File: config.mk
export PLATFORM = ihp-sg13g2
export DESIGN_NAME = multicycle_control
export DESIGN_NICKNAME = d
export VERILOG_FILES = /design/src/rtl/multicycle_control.sv
export SDC_FILE = /design/constraint.sdc
export NUM_CORES = 1
export LEC_CHECK = 0
export BUFFER_PORTS_ARGS = -buffer_cell sg13g2_buf_2
export CORE_MARGIN = 20
export CORE_UTILIZATION = 53
export CTS_CLUSTER_DIAMETER = 100
export DETAILED_ROUTE_END_ITERATION = 7
export PLACE_DENSITY = 0.83
export SLEW_MARGIN = 20
export SYNTH_ARGS = -nofsm -noshare
export SYNTH_HDL_FRONTEND = slang
export SYNTH_SLANG_ARGS = --single-unit
File: constraint.sdc
create_clock -name clk -period 1.4 [get_ports clk]
set_clock_uncertainty 0.05 [all_clocks]
set_input_delay 0 -clock clk [delete_from_list [all_inputs] [get_ports clk]]
set_output_delay 0 -clock clk [all_outputs]
set_load 0.01 [all_outputs]
File: src/rtl/multicycle_control.sv
// Multicycle MIPS-subset control FSM: sequences fetch/decode/execute/memory/write-back
// and counts retired instructions. Illegal opcodes or functs trap into a sticky HALT.
module multicycle_control (
    input  logic        clk,
    input  logic        rst_n,
    input  logic [5:0]  Op,
    input  logic [5:0]  Funct,
    input  logic        Zero,
    input  logic        MemReady,
    output logic        MemReq,
    output logic        MemWrite,
    output logic        IorD,
    output logic        IRWrEn,
    output logic        PCInc,
    output logic        PCSrc,
    output logic        PCLoad,
    output logic        RegWrEn,
    output logic        RegDst,
    output logic        MemToReg,
    output logic [1:0]  ALUSrcB,
    output logic [2:0]  ALUCtl,
    output logic [3:0]  State,
    output logic        Halted,
    output logic [31:0] Retired
);
    localparam logic [3:0] S_FETCH   = 4'd0;
    localparam logic [3:0] S_DECODE  = 4'd1;
    localparam logic [3:0] S_EXEC_R  = 4'd2;
    localparam logic [3:0] S_EXEC_I  = 4'd3;
    localparam logic [3:0] S_MEMADDR = 4'd4;
    localparam logic [3:0] S_MEMRD   = 4'd5;
    localparam logic [3:0] S_MEMWR   = 4'd6;
    localparam logic [3:0] S_WB      = 4'd7;
    localparam logic [3:0] S_BRANCH  = 4'd8;
    localparam logic [3:0] S_JUMP    = 4'd9;
    localparam logic [3:0] S_HALT    = 4'd10;

    localparam logic [2:0] ALU_ADD = 3'd0;
    localparam logic [2:0] ALU_SUB = 3'd1;
    localparam logic [2:0] ALU_AND = 3'd2;
    localparam logic [2:0] ALU_OR  = 3'd3;
    localparam logic [2:0] ALU_SLT = 3'd4;

    logic [3:0]  state_q, state_d;
    logic        memtoreg_q, memtoreg_d;
    logic        regdst_q, regdst_d;
    logic [31:0] retired_q, retired_d;

    logic        retire;
    logic        mem_req, mem_write, iord, ir_wr, pc_inc, pc_src, pc_load;
    logic        reg_wr, reg_dst, mem_to_reg;
    logic [1:0]  alu_src_b;
    logic [2:0]  alu_ctl;

    always_comb begin
        state_d    = state_q;
        memtoreg_d = memtoreg_q;
        regdst_d   = regdst_q;
        retire     = 1'b0;
        mem_req    = 1'b0;
        mem_write  = 1'b0;
        iord       = 1'b0;
        ir_wr      = 1'b0;
        pc_inc     = 1'b0;
        pc_src     = 1'b0;
        pc_load    = 1'b0;
        reg_wr     = 1'b0;
        reg_dst    = 1'b0;
        mem_to_reg = 1'b0;
        alu_src_b  = 2'd0;
        alu_ctl    = ALU_ADD;
        case (state_q)
            S_FETCH: begin
                mem_req = 1'b1;
                if (MemReady) begin
                    ir_wr   = 1'b1;
                    pc_inc  = 1'b1;
                    state_d = S_DECODE;
                end
            end
            S_DECODE: begin
                case (Op)
                    6'h00:        state_d = S_EXEC_R;
                    6'h08:        state_d = S_EXEC_I;
                    6'h23, 6'h2B: state_d = S_MEMADDR;
                    6'h04:        state_d = S_BRANCH;
                    6'h02:        state_d = S_JUMP;
                    default:      state_d = S_HALT;
                endcase
            end
            S_EXEC_R: begin
                state_d    = S_WB;
                regdst_d   = 1'b1;
                memtoreg_d = 1'b0;
                case (Funct)
                    6'h20:   alu_ctl = ALU_ADD;
                    6'h22:   alu_ctl = ALU_SUB;
                    6'h24:   alu_ctl = ALU_AND;
                    6'h25:   alu_ctl = ALU_OR;
                    6'h2A:   alu_ctl = ALU_SLT;
                    default: begin
                        // Unknown funct traps before any register write.
                        state_d    = S_HALT;
                        regdst_d   = regdst_q;
                        memtoreg_d = memtoreg_q;
                    end
                endcase
            end
            S_EXEC_I: begin
                alu_src_b  = 2'd1;
                state_d    = S_WB;
                regdst_d   = 1'b0;
                memtoreg_d = 1'b0;
            end
            S_MEMADDR: begin
                alu_src_b = 2'd1;
                state_d   = (Op == 6'h2B) ? S_MEMWR : S_MEMRD;
            end
            S_MEMRD: begin
                mem_req = 1'b1;
                iord    = 1'b1;
                if (MemReady) begin
                    state_d    = S_WB;
                    memtoreg_d = 1'b1;
                    regdst_d   = 1'b0;
                end
            end
            S_MEMWR: begin
                mem_req   = 1'b1;
                iord      = 1'b1;
                mem_write = 1'b1;
                if (MemReady) begin
                    state_d = S_FETCH;
                    retire  = 1'b1;
                end
            end
            S_WB: begin
                reg_wr     = 1'b1;
                reg_dst    = regdst_q;
                mem_to_reg = memtoreg_q;
                state_d    = S_FETCH;
                retire     = 1'b1;
            end
            S_BRANCH: begin
                alu_ctl = ALU_SUB;
                pc_src  = Zero;
                state_d = S_FETCH;
                retire  = 1'b1;
            end
            S_JUMP: begin
                pc_load = 1'b1;
                state_d = S_FETCH;
                retire  = 1'b1;
            end
            S_HALT:  state_d = S_HALT;
            default: state_d = S_FETCH;
        endcase
    end

    assign retired_d = retired_q + {31'd0, retire};

    always_ff @(posedge clk or negedge rst_n) begin
        if (!rst_n) begin
            state_q    <= S_FETCH;
            memtoreg_q <= 1'b0;
            regdst_q   <= 1'b0;
            retired_q  <= 32'd0;
        end else begin
            state_q    <= state_d;
            memtoreg_q <= memtoreg_d;
            regdst_q   <= regdst_d;
            retired_q  <= retired_d;
        end
    end

    // Gating with rst_n drops an in-flight memory request the moment reset asserts.
    assign MemReq   = mem_req & rst_n;
    assign MemWrite = mem_write & rst_n;
    assign IorD     = iord & rst_n;
    assign IRWrEn   = ir_wr & rst_n;
    assign PCInc    = pc_inc & rst_n;
    assign PCSrc    = pc_src & rst_n;
    assign PCLoad   = pc_load & rst_n;
    assign RegWrEn  = reg_wr & rst_n;
    assign RegDst   = reg_dst & rst_n;
    assign MemToReg = mem_to_reg & rst_n;
    assign ALUSrcB  = alu_src_b & {2{rst_n}};
    assign ALUCtl   = alu_ctl & {3{rst_n}};
    assign State    = state_q;
    assign Halted   = (state_q == S_HALT);
    assign Retired  = retired_q;
endmodule

==> impl_metrics.json, run 1 <==
{
  "status": "complete, no violations",
  "worst_hold_slack_ns": 0.04963,
  "cts_sinks": 38,
  "io_pins": 68,
  "cp-start-kind": "register",
  "dieArea_sq_um": 15920,
  "critPathSlowestCell": "or4_1",
  "ys_types": 31,
  "layout_setup_ws_ns": 0.07789,
  "synthMuxAreaShare_pct": 0.4608,
  "rsz0062_at_grt": "no",
  "utilization_pct": 68.46,
  "drv_fanout": 0,
  "synth_common_cells": "38 x dfrbpq_1, 25 x nand2_1, 23 x xnor2_1",
  "wl_mm": 7.856,
  "max-vdd-ir-drop_mv": 8.906,
  "synth_seq_cells": 38,
  "slew_headroom_pct": 91.69,
  "tns_ns": 0,
  "crit_type": "register to register",
  "vias": 1957,
  "grt_pass1_wl_mm": 12.18,
  "dr.pass1.iters": 4,
  "syn-num-nets": 261,
  "reg2reg_depth": 6,
  "clk_path_buf_depth": 2,
  "crit_arrival_ns": 1.37,
  "crit_chain": "nand4_1 -> or4_1 -> a21o_2 -> buf_2 -> nor4_2 -> xor2_1",
  "ys_top_cells_by_area": "dfrbpq_1 47%, xnor2_1 8.5%, nand2_1 4.6%",
  "critPathMaxFanout": 6,
  "placed_cell_area_sq_um": 4683,
  "drt_iter0_markers": 106,
  "synth_top_area_share_pct": 47.28,
  "cts_tree": "built",
  "drtAntennaViolNets": 0,
  "max_cap_viol_count": 0,
  "wl_per_cell_um": 22.71,
  "synth_top_area_cell": "dfrbpq_1",
  "comb_power_share_pct": 32.7,
  "synth_xor_area_share_pct": 12.53,
  "fin_nets": 362,
  "setup_viol": 0,
  "yosys.area_share.simple_pct": 27.51,
  "clk_pin_slew_ns": 0.04,
  "grt_pass1_vias": 1998,
  "hold_depth": 4,
  "gp_congestion": 0.5061,
  "die_w_um": 126.2,
  "die_h_um": 126.2,
  "p_leak_nw": 166.3,
  "clockRootBuffer": "buf_4",
  "hold_path.class": "input pin to register",
  "antenna_found_initial": 0,
  "floorplan.initialDensity_pct": 55.10,
  "crit_required_ns": 1.44,
  "yosysSeqAreaShare_pct": 47.28,
  "intPower_mw": 2.373,
  "gr-usage-metal4_pct": 0,
  "synth_area_sq_um": 3937,
  "synth.avg_cell_area_sq_um": 16.07,
  "ys_warn_count": 1,
  "clock_power_share_pct": 14.1,
  "finalNonFillerCells": 346,
  "tritoncts.num_buffers": 9,
  "drv_slew": 0,
  "min_period_ns": 1.322,
  "viasPerCell": 5.656,
  "port_buffers": 66,
  "rows": 22,
  "powerDensity_nw_per_um2": 670.8,
  "total_power_mw": 3.281,
  "synthFlopType": "dfrbpq_1",
  "antenna_cells": 0,
  "pwr-share-seq_pct": 53.2,
  "insertion_delay_ns": 0.21,
  "post-route-period-util_pct": 94.44,
  "grt.busiest_layer": "Metal2",
  "synthCells": 245,
  "syn_to_final_growth_pct": 24.24,
  "tightest_slew_ns": 0.2083,
  "drive_gt1_share_pct": 26.01,
  "placedCellCount": 332,
  "metal3_usage_pct": 9.632,
  "use_metal2_pct": 18.45,
  "slowest_delay_ns": 0.24,
  "synth-compound-area-share_pct": 8.154,
  "htree_levels": 3,
  "pre_cts_ws_ns": 0.006343,
  "synth_comb_area_leader": "simple AND/OR/NAND/NOR gates",
  "drc": 0,
  "endpoint_kind": "register",
  "maxClockFrequency_mhz": 756.4,
  "track_usage_pct": 6.727,
  "synth_most_common_cell": "dfrbpq_1",
  "core_area_sq_um": 7145,
  "hold_viol": 0,
  "place_hpwl_mm": 6.527,
  "grt_max_degree": 9,
  "final_cell_area_sq_um": 4892,
  "p_sw_uw": 908.4,
  "tap_cells": 0,
  "switching_share_pct": 27.68,
  "grt_overflow": 0
}
## kinds of logic after synthesis
logic type	count (synthesis)
XOR/XNOR	34
flip-flops	38
buffers and inverters	23
AND/OR/NAND/NOR	115
AO/OA/AOI/OAI	33
multiplexers	1
other	1
## layer usage
layer   part of all wire [%]  vias up  wire, um
Metal3                    40       29      3130
Metal2                    59      860      4613
Metal4                   1.4        0       112
Metal5                     0        -         0
Metal1                     -     1068         -
## power groups by stage
stage                     sequential [mW]  combinational (mW)  clock [mW]
after floorplan                      1.81               0.590           0
after global placement               1.75                1.04           0
after detailed placement             1.76                1.05           0
after CTS                            1.74                1.06       0.474
after global routing                 1.76                1.19       0.508
final                                1.74                1.07       0.463
## state kept, by name, summed over array words and instances, names as in the netlist
| name | count |
|---|---|
| memtoreg_q | 1 |
| Retired | 32 |
| State | 4 |
| regdst_q | 1 |
## path summary, 6_finish.rpt
check / from / slack (ns) / to
min reg2reg: Retired[22] / 0.24 / Retired[22]
min: MemReady / 0.05 / State[2]
min in group asynchronous: rst_n / 0.35 / Retired[28]
max reg2reg: Retired[8] / 0.08 / Retired[22]
max in group asynchronous: rst_n / 0.51 / State[1]
max: Retired[8] / 0.08 / Retired[22]
## layout make-up
type                    count  area [sq um]
inverters                  13         72.58
clock buffers               9         130.6
repair buffers            100         861.8
multi-input cells         183          1945
flip-flops and latches     38          1863
fillers                   365          2253
tie cells                   1         7.258
clock inverters             2         10.89
## cell usage in the layout (no fill, tap or decap), drive strengths merged, types with 2 or more instances in the layout
cell,count
a21oi,16
nor4,9
inv,15
nor2b,4
a21o,3
xor2,11
nor3,15
xnor2,23
dfrbpq,38
a22oi,3
buf,108
nand2,25
and4,2
or3,5
nand3b,2
nand3,11
o21ai,10
or2,3
and2,5
nand2b,9
nor2,15
nand4,8
## worst max-delay path: cells and delay by family, from the launching register on
kind	cells	cell delay [ns]
DFF	1	0.20
AOI/OAI and AO/OA	1	0.18
buffers and inverters	1	0.11
xor gates and xnor gates	1	0.12
and+or+nand+nor	3	0.54
## timing repair
| action | CTS | global route |
|---|---|---|
| setup endpoints to repair | 2 | 19 |
| hold buffers | 1 | 0 |
| pin swaps | 0 | 3 |
| resized for setup | 1 | 8 |
| setup buffers | 0 | 2 |
| endpoints found under the hold margin | 2 | 0 |
(Power assumes the default switching activity.)
==> run 2, diff against run 1 <==
- PLACE_DENSITY: 0.83 -> 0.81
==> impl_metrics.json, run 2 (synthesis results as in run 1) <==
{
  "syn_to_final_growth_pct": 23.18,
  "clk_pin_slew_ns": 0.04,
  "antenna_found_initial": 0,
  "gp_congestion": 0.5124,
  "layout_commonest_cell": "buf_2",
  "track_usage_pct": 7.005,
  "critPathMaxFanout": 6,
  "die_h_um": 126.2,
  "crit_arrival_ns": 1.44,
  "wl_mm": 8.112,
  "drt_iter0_markers": 134,
  "rows": 22,
  "tightest_slew_ns": 0.2756,
  "finalNonFillerCells": 343,
  "p_leak_nw": 168.8,
  "rsz0062_at_grt": "yes",
  "io_pins": 68,
  "hold_path.class": "input pin to register",
  "status": "complete, no violations",
  "tns_ns": 0,
  "tritoncts.num_buffers": 9,
  "slew_headroom_pct": 89.01,
  "floorplan.initialDensity_pct": 55.10,
  "viasPerCell": 5.843,
  "grt_max_degree": 9,
  "htree_levels": 3,
  "tap_cells": 0,
  "max-vdd-ir-drop_mv": 8.196,
  "grt_pass1_vias": 1995,
  "drv_slew": 0,
  "vias": 2004,
  "core_area_sq_um": 7145,
  "maxClockFrequency_mhz": 714.9,
  "clk_path_buf_depth": 2,
  "dr.pass1.iters": 4,
  "clockRootBuffer": "buf_4",
  "grt_overflow": 0,
  "post-route-period-util_pct": 99.91,
  "drtAntennaViolNets": 0,
  "min_period_ns": 1.399,
  "hold_viol": 0,
  "worst_hold_slack_ns": 0.06465,
  "wl_metal3_mm": 3.170,
  "crit_required_ns": 1.44,
  "placedCellCount": 331,
  "crit_type": "register to register",
  "drc": 0,
  "endpoint_kind": "register",
  "cp-start-kind": "register",
  "wl_metal4_um": 178,
  "wl_per_cell_um": 23.65,
  "cts_sinks": 38,
  "place_hpwl_mm": 6.531,
  "setup_viol": 0,
  "drive_gt1_share_pct": 23.91,
  "insertion_delay_ns": 0.22,
  "grt_pass1_wl_mm": 12.38,
  "fin_nets": 359,
  "dieArea_sq_um": 15920,
  "max_cap_viol_count": 0,
  "antenna_cells": 0,
  "drv_fanout": 0,
  "largest_register_ffs": 32,
  "cts_tree": "built",
  "port_buffers": 66,
  "powerDensity_nw_per_um2": 675.5,
  "final_cell_mix": "66 x buf_2, 38 x dfrbpq_1, 30 x buf_1",
  "die_w_um": 126.2,
  "wl_metal2_mm": 4.762
}
## run 2: cell count changes in the layout (fill, tap and decap cells not counted), sizes merged
| cell | delta |
|---|---|
| dlygate4sd3 | -1 |
| buf | -2 |
## run 2: repair_timing
item	CTS	global route
gates resized for setup	0	2
pin swaps	0	2
hold endpoints to repair	0	0
setup buffers	0	1
hold buffers	0	0
endpoints found under the setup margin	2	18
## run 2: final timing paths
check                                 start  cells after the start  slack (ns)          end
worst max register to register   Retired[2]                      6       0.001  Retired[22]
worst min-delay path               MemReady                      4        0.06     State[2]
worst min register to register  Retired[31]                      1        0.23  Retired[31]
worst max-delay path             Retired[2]                      6       0.001  Retired[22]
min in group asynchronous             rst_n                      2        0.13   Retired[0]
max in group asynchronous             rst_n                      4        0.73  Retired[18]
## run 2: cell type report
cell class,instances,area [sq um]
Fill cell,361,2295
Tie cell,1,7.258
Clock inverter,2,10.89
Timing Repair Buffer,97,831.0
Multi-Input combinational cell,183,1938
Clock buffer,9,130.6
Inverter,13,70.76
Sequential cell,38,1862
## run 2: per-layer routing
layer / GRT usage [%] / vias up / share of wire [%]
Metal3: 9.632 / 36 / 39
Metal4: 0 / 0 / 2.2
Metal1: - / 1066 / -
Metal5: 0 / - / 0
Metal2: 19.74 / 902 / 59
## run 2: stage by stage
stage	cell area [sq um]	setup slack (ns)	util [%]	power [mW]
6_report	4850	0.001284	67.88	3.276
3_3_place_gp	4679	0.07622	65.49	2.790
4_1_cts	4821	-0.006615	67.47	3.281
5_1_grt	4850	-0.1053	67.88	3.448
3_5_place_dp	4679	0.03084	65.49	2.805
2_1_floorplan	3937	0.1142	-	2.403
## run 2: power breakdown
part	internal [mW]	switching, mW
clock	0.240	0.234
sequential	1.67	0.0851
combinational	0.442	0.601
## run 2: critical path, cell delays in order, from the launching register on
cell,delay [ns]
dfrbpq_1,0.23
nand4_1,0.15
or4_1,0.23
a21o_1,0.18
buf_4,0.12
nor4_2,0.17
xor2_1,0.15
==> run 3, diff against run 2 <==
- CORE_UTILIZATION: 53 -> 30
- PLACE_DENSITY: 0.81 -> not set
==> impl_metrics.json, run 3 (synthesis results as in run 1) <==
{
  "grt_overflow": 0,
  "clockRootBuffer": "buf_4",
  "layout_commonest_cell": "buf_2",
  "cts_tree": "built",
  "tritoncts.num_buffers": 9,
  "intPower_mw": 2.387,
  "slowest_delay_ns": 0.19,
  "min_period_ns": 1.302,
  "port_buffers": 66,
  "die_w_um": 154.6,
  "crit_type": "register to primary output",
  "drc": 0,
  "p_sw_uw": 927.1,
  "grt_max_degree": 9,
  "clk_pin_slew_ns": 0.04,
  "insertion_delay_ns": 0.23,
  "dr.pass1.iters": 4,
  "clock_power_share_pct": 14.4,
  "antenna_found_initial": 0,
  "grt_pass1_vias": 2042,
  "wl_mm": 8.199,
  "final_cell_mix": "67 x buf_2, 37 x dfrbpq_1, 26 x buf_1",
  "critPathSlowestCell": "dfrbpq_1",
  "status": "complete, no violations",
  "crit_arrival_ns": 1.25,
  "placed_cell_area_sq_um": 4697,
  "io_pins": 68,
  "postCtsSetupRepairBufs": 0,
  "die_h_um": 154.6,
  "wl_per_cell_um": 23.83,
  "finalNonFillerCells": 344,
  "crit_required_ns": 1.35,
  "fin_nets": 360,
  "maxClockFrequency_mhz": 768.0,
  "critPathMaxFanout": 8,
  "drt_iter0_markers": 83,
  "place_hpwl_mm": 6.726,
  "vias": 1894,
  "max-vdd-ir-drop_mv": 11.32,
  "viasPerCell": 5.506,
  "gp_congestion": 0.5483,
  "total_power_mw": 3.315,
  "placedCellCount": 332,
  "cts_sinks": 38,
  "drv_fanout": 0,
  "cp_common_cell": "buf_1",
  "slew_headroom_pct": 90.50,
  "worst_hold_slack_ns": 0.05346,
  "grt_pass1_wl_mm": 12.86,
  "tap_cells": 0,
  "rsz0062_at_grt": "yes",
  "syn_to_final_growth_pct": 24.52,
  "max_cap_viol_count": 0,
  "post-route-period-util_pct": 93.01,
  "comb_power_share_pct": 33.1,
  "pwr-share-seq_pct": 52.5,
  "antenna_cells": 0,
  "final_cell_area_sq_um": 4903,
  "endpoint_kind": "primary output",
  "dieArea_sq_um": 23890,
  "drtAntennaViolNets": 0,
  "tightest_slew_ns": 0.2383,
  "path_delay_family": "buffers and inverters",
  "hold_path.class": "input pin to register",
  "setup_viol": 0,
  "floorplan.initialDensity_pct": 31.44,
  "rows": 29,
  "htree_levels": 3,
  "hold_viol": 0,
  "cp.buffers_inverters": 4,
  "core_area_sq_um": 12520,
  "cp-start-kind": "register",
  "clk_path_buf_depth": 2,
  "switching_share_pct": 27.97,
  "powerDensity_nw_per_um2": 676.1,
  "crit_chain": "buf_1 -> buf_1 -> buf_1 -> nand2b_1 -> nor3_1 -> buf_2",
  "p_leak_nw": 494.8,
  "track_usage_pct": 4.816,
  "largest_register_ffs": 32,
  "drive_gt1_share_pct": 26.74,
  "utilization_pct": 39.15,
  "drv_slew": 0
}
-- run 3: repair_timing --
item,4_1_cts,5_1_grt
hold buffers,1,0
pin swaps,0,3
resized for setup,2,9
hold endpoints to repair,2,0
endpoints found under the setup margin,3,16
-- run 3: worst paths after layout --
path / slack (ns) / startpoint / endpoint / cells after the start
worst max-delay path: 0.1 / State[2] / PCLoad / 6
worst min-delay path: 0.05 / MemReady / State[2] / 4
worst max register to register: 0.1 / Retired[4] / Retired[22] / 6
worst min register to register: 0.24 / Retired[22] / Retired[22] / 1
max in group asynchronous: 0.32 / rst_n / Retired[24] / 5
min in group asynchronous: 0.31 / rst_n / Retired[0] / 2
-- run 3: power by group through the flow --
stage / sequential [mW] / combinational (mW) / clock, mW
2_1_floorplan: 1.81 / 0.590 / 0
3_3_place_gp: 1.75 / 1.05 / 0
3_5_place_dp: 1.76 / 1.07 / 0
4_1_cts: 1.74 / 1.08 / 0.496
5_1_grt: 1.75 / 1.23 / 0.541
6_report: 1.74 / 1.10 / 0.477
-- run 3: stage by stage --
step,TNS [ns],worst slack (ns)
6_report,0,0.09785
3_5_place_dp,0,0.03865
4_1_cts,0,0.01596
5_1_grt,-0.009840,-0.006782
2_1_floorplan,0,0.1142
3_3_place_gp,0,0.07994
-- run 3: area by class of cell --
cell class | count | area, sq um
repair buffers | 98 | 870.9
flip-flops and latches | 38 | 1863
multi-input cells | 183 | 1947
tie cells | 1 | 7.258
clock buffers | 9 | 130.6
inverters | 13 | 72.58
fillers | 816 | 7620
clock inverters | 2 | 10.89
-- run 3: layer usage --
| metal | vias to the layer above | GRT usage, % | wire (um) |
|---|---|---|---|
| Metal1 | 1064 | - | - |
| Metal2 | 828 | 11.30 | 4320 |
| Metal3 | 2 | 8.297 | 3865 |
| Metal4 | 0 | 0 | 13 |
| Metal5 | - | 0 | 0 |
-- run 3: worst reg2reg max path, stage by stage (launching register included) --
cell      delay [ns]
dfrbpq_1        0.19
nand4_1         0.13
or4_1           0.25
a21o_2          0.17
buf_4           0.11
nor4_2          0.15
xor2_1          0.12
